File: config.mk
export PLATFORM = ihp-sg13g2
export DESIGN_NAME = hazard_stall_ctrl
export DESIGN_NICKNAME = d
export VERILOG_FILES = /design/src/rtl/hazard_stall_ctrl.sv
export SDC_FILE = /design/constraint.sdc
export NUM_CORES = 1
export LEC_CHECK = 0
export BUFFER_PORTS_ARGS = -buffer_cell sg13g2_buf_4
export CORE_UTILIZATION = 54
export DETAILED_ROUTE_END_ITERATION = 8
export PLACE_DENSITY = 0.86
export SYNTH_ARGS = -nofsm -noshare
export SYNTH_HDL_FRONTEND = slang
export SYNTH_SLANG_ARGS = --single-unit
File: constraint.sdc
create_clock -name clk -period 2.99 [get_ports clk]
set_input_delay 0.897 -clock clk [delete_from_list [all_inputs] [get_ports clk]]
set_output_delay 0.897 -clock clk [all_outputs]
set_load 0.02 [all_outputs]
File: src/rtl/hazard_stall_ctrl.sv
// Pipeline hazard controller: derives PC/FD/DE controls from Tuse/Tnew and MDU busy state.
// Latency: hazard outputs are combinational (zero cycles); md_cnt and stall_cnt are registered.
// Backpressure: stall freezes PC and FD_REG and bubbles DE_REG; Req (flush) overrides stall.
module hazard_stall_ctrl #(
    parameter int MULT_CYC = 5,
    parameter int DIV_CYC  = 10,
    parameter int CNT_W    = 4
) (
    input  logic        clk,
    input  logic        reset,
    input  logic        Req,
    input  logic [4:0]  D_rs_addr,
    input  logic [4:0]  D_rt_addr,
    input  logic [1:0]  D_rs_tuse,
    input  logic [1:0]  D_rt_tuse,
    input  logic        D_is_md,
    input  logic [4:0]  E_wa,
    input  logic [1:0]  E_tnew,
    input  logic [4:0]  M_wa,
    input  logic [1:0]  M_tnew,
    input  logic        E_md_start,
    input  logic        E_md_div,
    output logic        stall,
    output logic        PC_en,
    output logic        FD_en,
    output logic        DE_clear,
    output logic        md_busy,
    output logic [31:0] stall_cnt
);

    localparam logic [CNT_W-1:0] MULT_LOAD = CNT_W'(MULT_CYC);
    localparam logic [CNT_W-1:0] DIV_LOAD  = CNT_W'(DIV_CYC);

    logic [CNT_W-1:0] md_cnt;
    logic             hz_rs;
    logic             hz_rt;
    logic             hz_md;

    // tuse=3 never stalls since no 2-bit tnew can exceed it
    assign hz_rs = (D_rs_addr != 5'd0) &&
                   (((E_wa == D_rs_addr) && (E_tnew > D_rs_tuse)) ||
                    ((M_wa == D_rs_addr) && (M_tnew > D_rs_tuse)));
    assign hz_rt = (D_rt_addr != 5'd0) &&
                   (((E_wa == D_rt_addr) && (E_tnew > D_rt_tuse)) ||
                    ((M_wa == D_rt_addr) && (M_tnew > D_rt_tuse)));

    assign md_busy = (md_cnt != '0);
    assign hz_md   = D_is_md && (md_busy || E_md_start);

    // Flush wins: the pipeline registers clear themselves on Req, so no stall then
    assign stall    = ~reset & ~Req & (hz_rs | hz_rt | hz_md);
    assign PC_en    = ~stall;
    assign FD_en    = ~stall;
    assign DE_clear = stall;

    always_ff @(posedge clk) begin
        if (reset) begin
            md_cnt    <= '0;
            stall_cnt <= '0;
        end else begin
            // A start being flushed by Req is dropped; a running op keeps counting
            if (E_md_start && !Req) begin
                md_cnt <= E_md_div ? DIV_LOAD : MULT_LOAD;
            end else if (md_cnt != '0) begin
                md_cnt <= md_cnt - 1'b1;
            end
            if (stall && (stall_cnt != 32'hFFFF_FFFF)) begin
                stall_cnt <= stall_cnt + 32'd1;
            end
        end
    end

endmodule

== Word-level counts from Yosys, hierarchy flattened ==
Index checks and enable logic that the tools add are counted.

* Flip-flop bits (word level): 36
* Input bits: 34
* Logic and storage cells: 40

* $add $sub $neg: 2
* Magnitude comparators: 4
* Equal/unequal tests: 5
* Mux-type cells: 3
* Bitwise logic cells: 7
* Reductions and logical operators: 17

{| class="wikitable"
|+ Operators by type and width
! cell !! number
|-
| $add 32x1->32 const B || 1
|-
| $ne 32x32->1 const B || 1
|-
| $eq 5x5->1 || 4
|-
| $mux 4 || 3
|-
| $reduce_bool 5->1 || 2
|-
| $logic_and 1x1->1 || 9
|-
| $gt 2x2->1 || 4
|-
| $reduce_bool 4->1 || 1
|-
| $sub 4x1->4 const B || 1
|-
| $logic_or 1x1->1 || 3
|-
| $not 1->1 || 3
|-
| $and 1x1->1 || 2
|-
| $or 1x1->1 || 2
|-
| $reduce_bool 2->1 || 1
|-
| $logic_not 1->1 || 1
|}

== Logic depth before layout (Yosys ltp) ==
Gate-level depths: netlist of run 1.

* Depth after elaboration: 8
* Gate-level depth with buffers: 9
* Mapped depth without buffers: 8

== Worst setup path before layout of run 1 ==
Ideal clock, no wire load.

* Path kind: in2out
* Start: input M_wa[0]
* End: output PC_en
* Arrival: 1.912 ns
* Required time: 2.093 ns
* Setup slack: 0.181 ns
* Cell stages on the path: 8
* Buffers on the path: 3
* Cell sequence: xor2_1 -> nor4_1 -> nand4_1 -> a221oi_1 -> nor3_1 -> buf_2 -> buf_1 -> buf_1

* Cells in the longest elaborated chain, start to end: 8
* Elaborated cells on any way between the ends: 12
* Those cells by class: eq/ne (2); bitwise (4); reduce/logical (6)

{| class="wikitable"
|+ RTL lines
! element !! RTL line !! RTL
|-
| from (decl) || 19 || <nowiki>input logic [4:0] M_wa,</nowiki>
|-
| $eq 5x5->1, on equally long branches || 42, 45 ||
|-
| $logic_and 1x1->1, on equally long branches || 42, 45 ||
|-
| $logic_or 1x1->1, on equally long branches || 41, 44 ||
|-
| $logic_and 1x1->1, on equally long branches || 40, 43 ||
|-
| $or 1x1->1 * (2 in series) || 51 || <nowiki>assign stall = ~reset & ~Req & (hz_rs | hz_rt | hz_md);</nowiki>
|-
| $and 1x1->1 * || 51 ||
|-
| $not 1->1 * || - ||
|-
| to (decl) || 24 || <nowiki>output logic PC_en,</nowiki>
|}

Mark *: on every way between the ends. The rest lies on a longest branch, timed or not.

== Final worst setup path of run 1 ==
* Start: input M_wa[0]
* End: output PC_en

* Cells in the longest elaborated chain, start to end: 8
* Elaborated cells on any way between the ends: 12
* Those cells by class: eq/ne (2); bitwise (4); reduce/logical (6)

{| class="wikitable"
|+ RTL lines
! element !! RTL line !! RTL
|-
| $eq 5x5->1, on equally long branches || 42, 45 ||
|-
| $logic_and 1x1->1, on equally long branches || 42, 45 ||
|-
| $logic_or 1x1->1, on equally long branches || 41, 44 ||
|-
| $logic_and 1x1->1, on equally long branches || 40, 43 ||
|-
| $or 1x1->1 * (2 in series) || 51 ||
|-
| $and 1x1->1 * || 51 ||
|-
| $not 1->1 * || 52 || <nowiki>assign PC_en = ~stall;</nowiki>
|}

Marks and branches as above.

==> metrics.md, run 1 <==
| Metric | Value |
|---|---|
| # nets final | `435` |
| Max-fanout violation count | `0` |
| Crit path time final | `2850 ps` |
| Worst Hold Class | `flop to flop` |
| Startpoint type of the worst setup path | `input pin` |
| Synth-to-Final Area Change | `32.5%` |
| Routed Metal4 length | `about 160 µm` |
| H-tree lvl count | `3` |
| Final ANT Viol Nets | `0` |
| Fillers | `between 300 and 400` |
| Setup TNS | `0 ps` |
| Die Wd | `124 µm` |
| Global-route wire length before repair | `roughly 14,000 µm` |
| Mapped Area | `0.00432 mm²` |
| Share of cells above drive strength 1 | `around a fifth` |
| Starting Density | `between 50% and 60%` |
| Vias in the first global route | `~2,300` |
| Pin count of the biggest net entering global routing | `9` |
| PortBufs | `70` |
| Crit share post-route | `about 95%` |
| Num CTS Buffers | `9` |
| Worst r2r dst | `stall_cnt[26]$_SDFFE_PP0P_` |
| #FFs+latches synth | `36` |
| RSZ-0062 raised after global routing | `false` |
| Finished Cell Area | `0.00572 mm²` |
| Worst endpoint data arrival time | `roughly 2000 ps` |
| CP Class | `input pin to primary output` |
| Slew @ Worst Pin | `about 260 ps` |
| Hold depth | `2` |
| GP Congestion | `0.517` |
| Worst R2R Start | `stall_cnt[1]$_SDFFE_PP0P_` |
| Ranking of synthesized cells by area | `dfrbpq_1 (41%), a21oi_1 (5.5%), xor2_1 (4.7%)` |
| R2R Setup Slk | `between 800 and 900 ps` |
| Post-CTS setup buffers | `0` |
| Final setup viols | `0` |
| Clk sinks | `36` |
| Initial antenna violation count | `0` |
| # rows | `23` |
| Max Cap Viol | `0` |
| Avg Synthesized Cell Area | `~15 µm²` |
| Overall Global Routing Usage | `under 10%` |
| GRT overflow | `0` |
| Die area | `0.0155 mm²` |
| Layout Skew | `6.12 ps` |
| Routed WL per cell | `roughly 22 µm` |
| Die height | `124 µm` |
| CTS tree | `done` |
| I/O Pins | `71` |
| Post-DP Area | `approximately 0.0056 mm²` |
| Critical path capture point type | `primary output` |
| FF-to-FF path depth | `9` |
| Worst-Skew Late Latency | `~230 ps` |
| # diodes | `0` |
| Number of DRC markers in iteration 0 | `114` |
| Detailed-route via count | `2,279` |
| Hold_sp | `md_cnt[3]$_SDFFE_PP0P_` |
| Post-synth top flop | `dfrbpq_1` |
| Core region area | `0.00772 mm²` |
| Final Max Slew Viols | `0` |
| Clock Tree Root | `buf_4` |
| CTS Buffer Depth | `2` |
| Leak | `between 150 and 200 nW` |
| Routed wire length | `between 8000 and 9000 µm` |
| Tap cells | `0` |
| HPWL after DPL | `~7300 µm` |
| End of the worst hold path | `md_cnt[2]$_SDFFE_PP0P_` |
| Outcome | `finished clean` |
| Register area share after synthesis | `40.8%` |
| Largest area contributor in the netlist | `dfrbpq_1` |
| Maximum VDD drop | `between 0.002 and 0.0025 V` |
| Power Total | `a little under 1 mW` |
| Max FO, Critical Path | `8` |
| Routed length on Metal2 | `roughly 5000 µm` |
| Post-route DRC violation count | `0` |
| Endpoints failing hold | `0` |
| CP required | `~2100 ps` |
| Final core occ | `about three quarters` |
| Yosys warnings | `1` |
| DRT Pass-1 Iters | `4` |
| Post-synth top area share | `~41%` |
| Metal3 WL | `about 3800 µm` |
| Resize count post-CTS | `0` |
| Rel. slew slack | `between 80% and 90%` |
| Post-synth cell types | `31` |
| PwrDens | `between 150 and 200 mW/mm²` |
| Post-CTS Hold Fix Bufs | `0` |
| Mapped Cells | `about 280` |
| Via/cell ratio | `roughly 5.7` |
| Clock transition at path regs | `around 40 ps` |
| Peak Freq | `between 300 and 400 MHz` |
==> stage by stage <==
stage               cells  worst slack [ps]  hold slack, ps
finish                403               144             309
global placement      390               164             301
detailed placement    390               147             305
global route          403              2.79             329
CTS                   403               140             316
floorplan             318               181             285
==> cells by family (layout without fill, tap and decap cells) <==
group	after synthesis	in the layout	synth area share, %
AND/OR/NAND/NOR	133	133	30.5
AO/OA/AOI/OAI	56	56	12.6
flip-flops	36	36	40.8
buffers and inverters	27	112	4.83
XOR/XNOR	19	19	6.39
multiplexers	11	11	4.62
other	1	36	0.168
==> cells in the mapped netlist, types with 2 or more instances <==
library cell  number
mux2_1            11
nor3_1            11
xnor2_1            5
nor2_1            20
and2_1             8
nand3_1           12
nand2_1           11
nand2b_1           4
buf_1             12
a221oi_1           5
or3_1             15
inv_1             11
nor2b_1           13
nand3b_1           4
dfrbpq_1          36
a21oi_1           26
nand4_1           15
nor4_1             5
or2_1              3
and4_1             7
o21ai_1           22
a21o_1             2
xor2_1            14
buf_4              2
and3_1             3
==> metal layers <==
layer | vias up | GRT usage (%) | share of wire, %
Metal1 | 1253 | - | -
Metal2 | 987 | 21.9 | 56
Metal3 | 39 | 11.8 | 42
Metal4 | 0 | 0 | 1.8
Metal5 | - | 0 | 0
==> registers in the layout, indices dropped and copies added (netlist names) <==
| name | cells |
|---|---|
| md_cnt | 4 |
| stall_cnt | 32 |
==> worst max path at each step <==
stage | from | endpoint | slack (ps)
floorplan | M_wa[0] | PC_en | 180
global placement | M_wa[0] | FD_en | 160
global route | M_wa[0] | FD_en | 3
CTS | D_rt_addr[2] | FD_en | 140
detailed placement | D_rt_addr[2] | FD_en | 150
finish | M_wa[0] | PC_en | 140
==> cells in the final DEF, fill, tap and decap left out, drive strengths merged, types with 11 or more instances in the layout <==
cell,n
nand4,15
mux2,11
o21ai,22
nor2,21
xor2,14
a21oi,26
nor3,11
nor2b,13
nand2,11
tiehi,36
or3,15
buf,97
inv,15
dfrbpq,36
nand3,12
==> final cells by class <==
class	instances	area [µm²]	area share, %
Timing Repair Buffer	88	1150	20.0
Clock inverter	4	21.8	0.380
Inverter	11	59.9	1.05
Clock buffer	9	131	2.28
Tie cell	36	261	4.57
Multi-Input combinational cell	219	2340	40.9
Sequential cell	36	1760	30.8
==> where the power goes <==
part / internal (mW) / total, mW / switching (mW)
Combinational: 0.0497 / 0.104 / 0.0538
Sequential: 0.657 / 0.660 / 0.00297
Clock: 0.114 / 0.225 / 0.111
Total: 0.821 / 0.989 / 0.167
==> critical path, stage by stage <==
cell and delay, ps:
buf_4 60, xor2_1 100, nor4_1 170, nand4_1 140, a221oi_1 190, nor3_1 70
buf_1 180, buf_4 130
(Power assumes the default switching activity.)
==> inputs of run 2 (changes only) <==
--- a/config.mk
+++ b/config.mk
@@ -5,8 +5,9 @@
 export SDC_FILE = /design/constraint.sdc
 export NUM_CORES = 1
 export LEC_CHECK = 0
+export ABC_AREA = 1
 export BUFFER_PORTS_ARGS = -buffer_cell sg13g2_buf_4
-export CORE_UTILIZATION = 54
+export CORE_UTILIZATION = 55
 export DETAILED_ROUTE_END_ITERATION = 8
 export PLACE_DENSITY = 0.86
 export SYNTH_ARGS = -nofsm -noshare
==> run 2 against run 1 <==
Critical path depth increased by 4; global-route usage increased by 0.30 points; critical endpoint is now DE_clear; core utilization increased by 2.6 points; die area increased by 3.6%; sequential cell count unchanged; largest cell class unchanged.
==> metrics.md, run 2 <==
| Metric | Value |
|---|---|
| Crit share post-route | `94.9% (-0.24 points)` |
| Ranking of synthesized cells by area | `dfrbpq_1 (38%), nand2_1 (9.1%), xnor2_1 (8.8%)` |
| Setup WS post-layout | `152 ps (+7.24 ps)` |
| Final cell count without fillers | `481 (+19%)` |
| Peak Freq | `352 MHz (+0.25%)` |
| Endpoints failing hold | `0 (unchanged)` |
| Routed length on Metal2 | `5440 µm (+9.3%)` |
| PortBufs | `70 (unchanged)` |
| Mapped Cells | `353 (+25%)` |
| Crit path top cell by count | `nand3_1` |
| # diodes | `0 (unchanged)` |
| Global-route wire length before repair | `15,200 µm (+6.5%)` |
| Max Cap Viol | `0 (unchanged)` |
| Initial antenna violation count | `0 (unchanged)` |
| Post-synth top flop | `dfrbpq_1` |
| Setup TNS | `0 ps (unchanged)` |
| Most common cell in the netlist | `nand2_1` |
| Resize count post-CTS | `0 (unchanged)` |
| Routed Metal4 length | `210 µm (+31%)` |
| Commonest non-fill, non-tap cell in the layout | `buf_4` |
| Core region area | `0.00793 mm² (+2.7%)` |
| Share of cells above drive strength 1 | `23.1% (+3.0 points)` |
| Routed wire length | `9430 µm (+5.7%)` |
| Yosys warnings | `1 (unchanged)` |
| Biggest register | `stall_cnt` |
| Hold depth | `2 (unchanged)` |
| Crit-path max cell delay | `130 ps (-60 ps)` |
| Post-synth top area share | `38.2% (-2.7 points)` |
| Cells along the critical path | `buf_4 -> inv_1 -> nand2_1 -> o21ai_1 -> nand3_1 -> nor4_1 -> nand3_1 -> a22oi_1 -> nand3b_1 -> nand3_1 -> inv_1 -> buf_4` |
| Synth top cells by count | `nand2_1 (58), inv_1 (42), nor2_1 (40)` |
| Number of DRC markers in iteration 0 | `114 (unchanged)` |
| Outcome | `finished clean` |
| Max-fanout violation count | `0 (unchanged)` |
| Worst-Skew Late Latency | `220 ps (about the same)` |
| Post-synth cell types | `27 (-13%)` |
| I/O Pins | `71 (unchanged)` |
| Clock Tree Root | `buf_4` |
| CP required | `2090 ps (about the same)` |
| Pin count of the biggest net entering global routing | `9 (unchanged)` |
| Critical path capture point type | `primary output` |
| Worst r2r dst | `stall_cnt[10]$_SDFFE_PP0P_` |
| Post-CTS Hold Fix Bufs | `0 (unchanged)` |
| Worst Hold Class | `flop to flop` |
| Avg Synthesized Cell Area | `13.1 µm² (-14%)` |
| Crit-path leading delay family | `simple AND/OR/NAND/NOR gates` |
| CTS Buffer Depth | `2 (unchanged)` |
| Clock transition at path regs | `40 ps (about the same)` |
| Startpoint type of the worst setup path | `input pin` |
| Tap cells | `0 (unchanged)` |
| Starting Density | `58.3% (+2.3 points)` |
| Largest area contributor in the netlist | `dfrbpq_1` |
| #FFs+latches synth | `36 (unchanged)` |
| HPWL after DPL | `7970 µm (+9.0%)` |
| Finished Cell Area | `0.00608 mm² (+6.3%)` |
| Routed WL per cell | `19.6 µm (-11%)` |
| Rel. slew slack | `92.8% (+3.3 points)` |
| Via/cell ratio | `5.20 (-8.0%)` |
| Number of flip-flops in the largest register | `32 (unchanged)` |
| Overall Global Routing Usage | `8.38% (+0.30 points)` |
| Leak | `154 nW (-5.3%)` |
| Power Total | `1.13 mW (+14%)` |
| Final Max Slew Viols | `0 (unchanged)` |
| Metal3 WL | `3780 µm (about the same)` |
| PwrDens | `185 mW/mm² (+7.3%)` |
| WP buf/inv | `4 (+1)` |
| Num CTS Buffers | `9 (unchanged)` |
| Final setup viols | `0 (unchanged)` |
| # nets final | `513 (+18%)` |
| Worst R2R Start | `stall_cnt[0]$_SDFFE_PP0P_` |
| FF-to-FF path depth | `18 (+9)` |
| Synth-to-Final Area Change | `31.6%` |
| Layout Skew | `7.60 ps (+1.48 ps)` |
| # rows | `23 (unchanged)` |
| Worst endpoint data arrival time | `1940 ps (about the same)` |
| Die Wd | `127 µm (+1.8%)` |
| Post-route DRC violation count | `0 (unchanged)` |
| RSZ-0062 raised after global routing | `false` |
| Crit path time final | `2840 ps (-7.24 ps)` |
| Slew @ Worst Pin | `180 ps (-83.7 ps)` |
| GRT overflow | `0 (unchanged)` |
| Die area | `0.0160 mm² (+3.6%)` |
| Hold_sp | `md_cnt[3]$_SDFFE_PP0P_` |
| End of the worst hold path | `md_cnt[3]$_SDFFE_PP0P_` |
| Vias in the first global route | `2,479 (+9.4%)` |
| Die height | `127 µm (+1.8%)` |
| Pre-CTS setup slack | `129 ps (-17.5 ps)` |
| Critical-path top delay cell | `nor4_1` |
| Placed cells | `466 (+19%)` |
| Commonest cells after routing, fill and taps aside | `buf_4 (79), nand2_1 (58), inv_1 (46)` |
| Clk sinks | `36 (unchanged)` |
| Mapped Area | `0.00462 mm² (+7.0%)` |
| Maximum VDD drop | `0.00209 V (-14%)` |
| GP Congestion | `0.491 (-5.0%)` |
| R2R Setup Slk | `280 ps (-610 ps)` |
| Post-DP Area | `0.00591 mm² (+6.2%)` |
| Register area share after synthesis | `38.2% (-2.7 points)` |
| DRT Pass-1 Iters | `4 (unchanged)` |
| Largest regs | `stall_cnt x32, md_cnt x4` |
| Detailed-route via count | `2,503 (+9.8%)` |
| Max FO, Critical Path | `3 (-5)` |
| Final ANT Viol Nets | `0 (unchanged)` |
| CTS tree | `done` |
| CP Class | `input pin to primary output` |
| H-tree lvl count | `3 (unchanged)` |
## run 2: report_power, final
group | internal, mW | switching, mW
logic | 0.0923 | 0.101
clock network | 0.114 | 0.115
registers | 0.686 | 0.0188
## run 2: worst min-delay path: stages (launching register included)
cell,delay (ps)
dfrbpq_1,180
nand2_1,40
a21oi_1,50
## run 2: what timing repair did
| item | CTS | global route |
|---|---|---|
| endpoints found under the hold margin | 0 | 0 |
| endpoints found under the setup margin | 0 | 29 |
| setup buffers | 0 | 2 |
## run 2: kinds of logic (layout without fill, tap and decap cells)
group / Yosys count / after routing / synth area share [%]
simple gates: 193 / 193 / 36.2
buf+inv: 57 / 150 / 8.25
flops: 36 / 36 / 38.2
compound gates: 33 / 33 / 6.87
xor+xnor: 33 / 33 / 10.4
other cells: 1 / 36 / 0.157
## run 2: cell type report
class                      instances  area (µm²)
inverter                          43         240
multi-input combinational        259        2470
clock buffer                       9         131
timing repair buffer              94        1200
tie                               36         261
fill                             371        1850
clock inverter                     4        21.8
sequential                        36        1760
## run 2: how the worst max path moves through the flow
| stage | startpoint | endpoint | slack (ps) | depth (start not counted) |
|---|---|---|---|---|
| floorplan | D_rs_tuse[1] | stall | 20 | 12 |
| CTS | D_rs_tuse[1] | DE_clear | 120 | 12 |
| finish | D_rs_tuse[1] | DE_clear | 150 | 12 |
| global route | stall_cnt[0]$_SDFFE_PP0P_ | stall_cnt[14]$_SDFFE_PP0P_ | 5 | 18 |
| detailed placement | D_rs_tuse[1] | DE_clear | 130 | 12 |
| global placement | D_rs_tuse[1] | DE_clear | 190 | 12 |
## run 2: stage by stage
stage	hold WS [ps]	utilization (%)
global route	337	76.7
floorplan	279	-
global placement	295	74.6
finish	310	76.7
detailed placement	305	74.6
CTS	317	76.5
## run 2: routing by layer
metal,up-vias,track usage (%),share of wire [%]
Metal5,-,0,0
Metal4,0,0,2.2
Metal3,59,12.1,40
Metal2,1070,22.7,58
Metal1,1374,-,-
==> inputs of run 3 (changes only) <==
--- a/config.mk
+++ b/config.mk
@@ -7,9 +7,13 @@
 export LEC_CHECK = 0
 export ABC_AREA = 1
 export BUFFER_PORTS_ARGS = -buffer_cell sg13g2_buf_4
-export CORE_UTILIZATION = 55
+export CELL_PAD_IN_SITES_DETAIL_PLACEMENT = 1
+export CELL_PAD_IN_SITES_GLOBAL_PLACEMENT = 2
+export CORE_MARGIN = 24
+export CORE_UTILIZATION = 33
 export DETAILED_ROUTE_END_ITERATION = 8
 export PLACE_DENSITY = 0.86
+export SLEW_MARGIN = 20
 export SYNTH_ARGS = -nofsm -noshare
 export SYNTH_HDL_FRONTEND = slang
 export SYNTH_SLANG_ARGS = --single-unit
==> run 3 against run 2 <==
First-iteration DRC count shrank 15%; register-to-register slack got worse by 30 ps; critical path type unchanged; sequential share of layout area is 0.095 points lower; non-clock buffer count shrank 1; power is 0.92% higher; die area is 72% higher; clock skew down 4.3 ps; design area increased by 0.33%; wire length grew 15%; combinational power hardly changed; clock-buffer cell count is the same; worst setup slack better by 9.5 ps.
==> metrics.md, run 3 (same netlist as run 2, synthesis figures left out) <==
| Metric | Value |
|---|---|
| Starting Density | `34.5% (-24 points)` |
| Endpoints failing hold | `0 (unchanged)` |
| Max Cap Viol | `0 (unchanged)` |
| Hold_sp | `md_cnt[3]$_SDFFE_PP0P_` |
| Initial antenna violation count | `0 (unchanged)` |
| Finished Cell Area | `0.00610 mm² (+0.33%)` |
| Critical path capture point type | `primary output` |
| Share of cells above drive strength 1 | `24.2% (+1.1 points)` |
| Crit path time final | `2830 ps (-9.54 ps)` |
| Num CTS Buffers | `9 (unchanged)` |
| GP Congestion | `0.504 (+2.6%)` |
| Vias in the first global route | `2,780 (+12%)` |
| Largest regs | `stall_cnt x32, md_cnt x4` |
| Rel. slew slack | `91.1% (-1.7 points)` |
| # nets final | `512 (-0.19%)` |
| Commonest non-fill, non-tap cell in the layout | `buf_4` |
| Worst r2r dst | `stall_cnt[0]$_SDFFE_PP0P_` |
| Post-DP Area | `0.00590 mm² (-0.25%)` |
| Worst R2R Start | `stall_cnt[1]$_SDFFE_PP0P_` |
| Pin count of the biggest net entering global routing | `9 (unchanged)` |
| Via/cell ratio | `5.13 (-1.5%)` |
| # diodes | `0 (unchanged)` |
| Biggest register | `stall_cnt` |
| CP required | `2090 ps (about the same)` |
| Maximum VDD drop | `0.00233 V (+11%)` |
| CP Class | `input pin to primary output` |
| Hold depth | `2 (unchanged)` |
| Setup crit start | `D_rs_tuse[1]` |
| Overall Global Routing Usage | `5.51% (-2.9 points)` |
| Peak Freq | `354 MHz (+0.34%)` |
| Power Total | `1.14 mW (+0.92%)` |
| Final cell count without fillers | `480 (-0.21%)` |
| Layout Skew | `3.32 ps (-4.28 ps)` |
| FF-to-FF path depth | `18 (unchanged)` |
| Commonest cells after routing, fill and taps aside | `buf_4 (79), nand2_1 (58), inv_1 (45)` |
| Number of flip-flops in the largest register | `32 (unchanged)` |
| Global-route wire length before repair | `17,800 µm (+17%)` |
| DRT Pass-1 Iters | `4 (unchanged)` |
| Die Wd | `166 µm (+31%)` |
| # rows | `30 (+30%)` |
| Post-route DRC violation count | `0 (unchanged)` |
| GRT overflow | `0 (unchanged)` |
| Routed WL per cell | `22.6 µm (+15%)` |
| End of the worst hold path | `md_cnt[3]$_SDFFE_PP0P_` |
| H-tree lvl count | `3 (unchanged)` |
| PwrDens | `187 mW/mm² (+0.59%)` |
| Max FO, Critical Path | `3 (unchanged)` |
| Routed wire length | `10,900 µm (+15%)` |
| Tap cells | `0 (unchanged)` |
| HPWL after DPL | `9060 µm (+14%)` |
| Post-CTS Hold Fix Bufs | `0 (unchanged)` |
| Slew @ Worst Pin | `224 ps (+43.4 ps)` |
| Hold_ws | `299 ps (-10.9 ps)` |
| Fillers | `999 (+170%)` |
| Outcome | `finished clean` |
| Clk sinks | `36 (unchanged)` |
| I/O Pins | `71 (unchanged)` |
| Final setup viols | `0 (unchanged)` |
| Max-fanout violation count | `0 (unchanged)` |
| Crit share post-route | `94.6% (-0.32 points)` |
| Final Max Slew Viols | `0 (unchanged)` |
| Number of DRC markers in iteration 0 | `97 (-15%)` |
| Clock Tree Root | `buf_4` |
| CTS Buffer Depth | `2 (unchanged)` |
| Final ANT Viol Nets | `0 (unchanged)` |
| Startpoint type of the worst setup path | `input pin` |
| PortBufs | `70 (unchanged)` |
| Core region area | `0.0134 mm² (+69%)` |
| Clock transition at path regs | `40 ps (about the same)` |
| CTS tree | `done` |
| Detailed-route via count | `2,461 (-1.7%)` |
| Leak | `442 nW (+190%)` |
| R2R Setup Slk | `250 ps (-30 ps)` |
| Placed cells | `464 (-0.43%)` |
| Worst-Skew Late Latency | `230 ps (about the same)` |
| Die height | `166 µm (+31%)` |
| Worst endpoint data arrival time | `1930 ps (about the same)` |
| Worst Hold Class | `flop to flop` |
| Die area | `0.0277 mm² (+72%)` |
| Synth-to-Final Area Change | `32.1%` |
## run 3: worst max path at each step
| stage | end | depth (start not counted) | slack (ps) |
|---|---|---|---|
| 3_3_place_gp | DE_clear | 12 | 130 |
| 3_5_place_dp | DE_clear | 10 | 60 |
| 4_1_cts | DE_clear | 10 | 50 |
| 2_1_floorplan | stall | 12 | 20 |
| 6_report | PC_en | 12 | 160 |
| 5_1_grt | stall_cnt[0]$_SDFFE_PP0P_ | 18 | -60 |
## run 3: metrics by stage
step,TNS (ps),util [%],setup WS [ps]
detailed placement,0,44.1,60.6
floorplan,0,-,23.0
finish,0,45.6,161
global route,-531,45.6,-58.8
CTS,0,45.2,54.3
global placement,0,44.1,133
## run 3: layout make-up
type                            instances  area (µm²)  area share, %
Clock buffer                            9         131           2.14
Clock inverter                          4        21.8          0.357
Inverter                               43         241           3.95
Multi-Input combinational cell        259        2490           40.8
Sequential cell                        36        1760           28.9
Tie cell                               36         261           4.28
Timing Repair Buffer                   93        1190           19.6
## run 3: power by group
group          internal, mW  switching, mW
clock                 0.114          0.123
sequential            0.686         0.0183
combinational        0.0930          0.104
total                 0.893          0.245
## run 3: repair_timing
action                                  in CTS  in global routing
setup buffers                                0                  3
endpoints found under the setup margin       0                 27
resized for setup                            0                  6
## run 3: routing by layer
metal	GRT usage (%)	wire length, µm	vias to the layer above
Metal1	-	-	1370
Metal2	14.2	6280	1081
Metal3	8.45	4550	10
Metal4	0	30	0
Metal5	0	0	-
## run 3: critical path, cell delays in order
cell and delay, ps:
buf_4 60, inv_1 50, nand2_1 50, o21ai_1 40, nand3_1 100, nor4_2 100, nand3_1 110, a22oi_1 90
nand3b_1 100, nand3_1 120, buf_2 120, buf_4 90
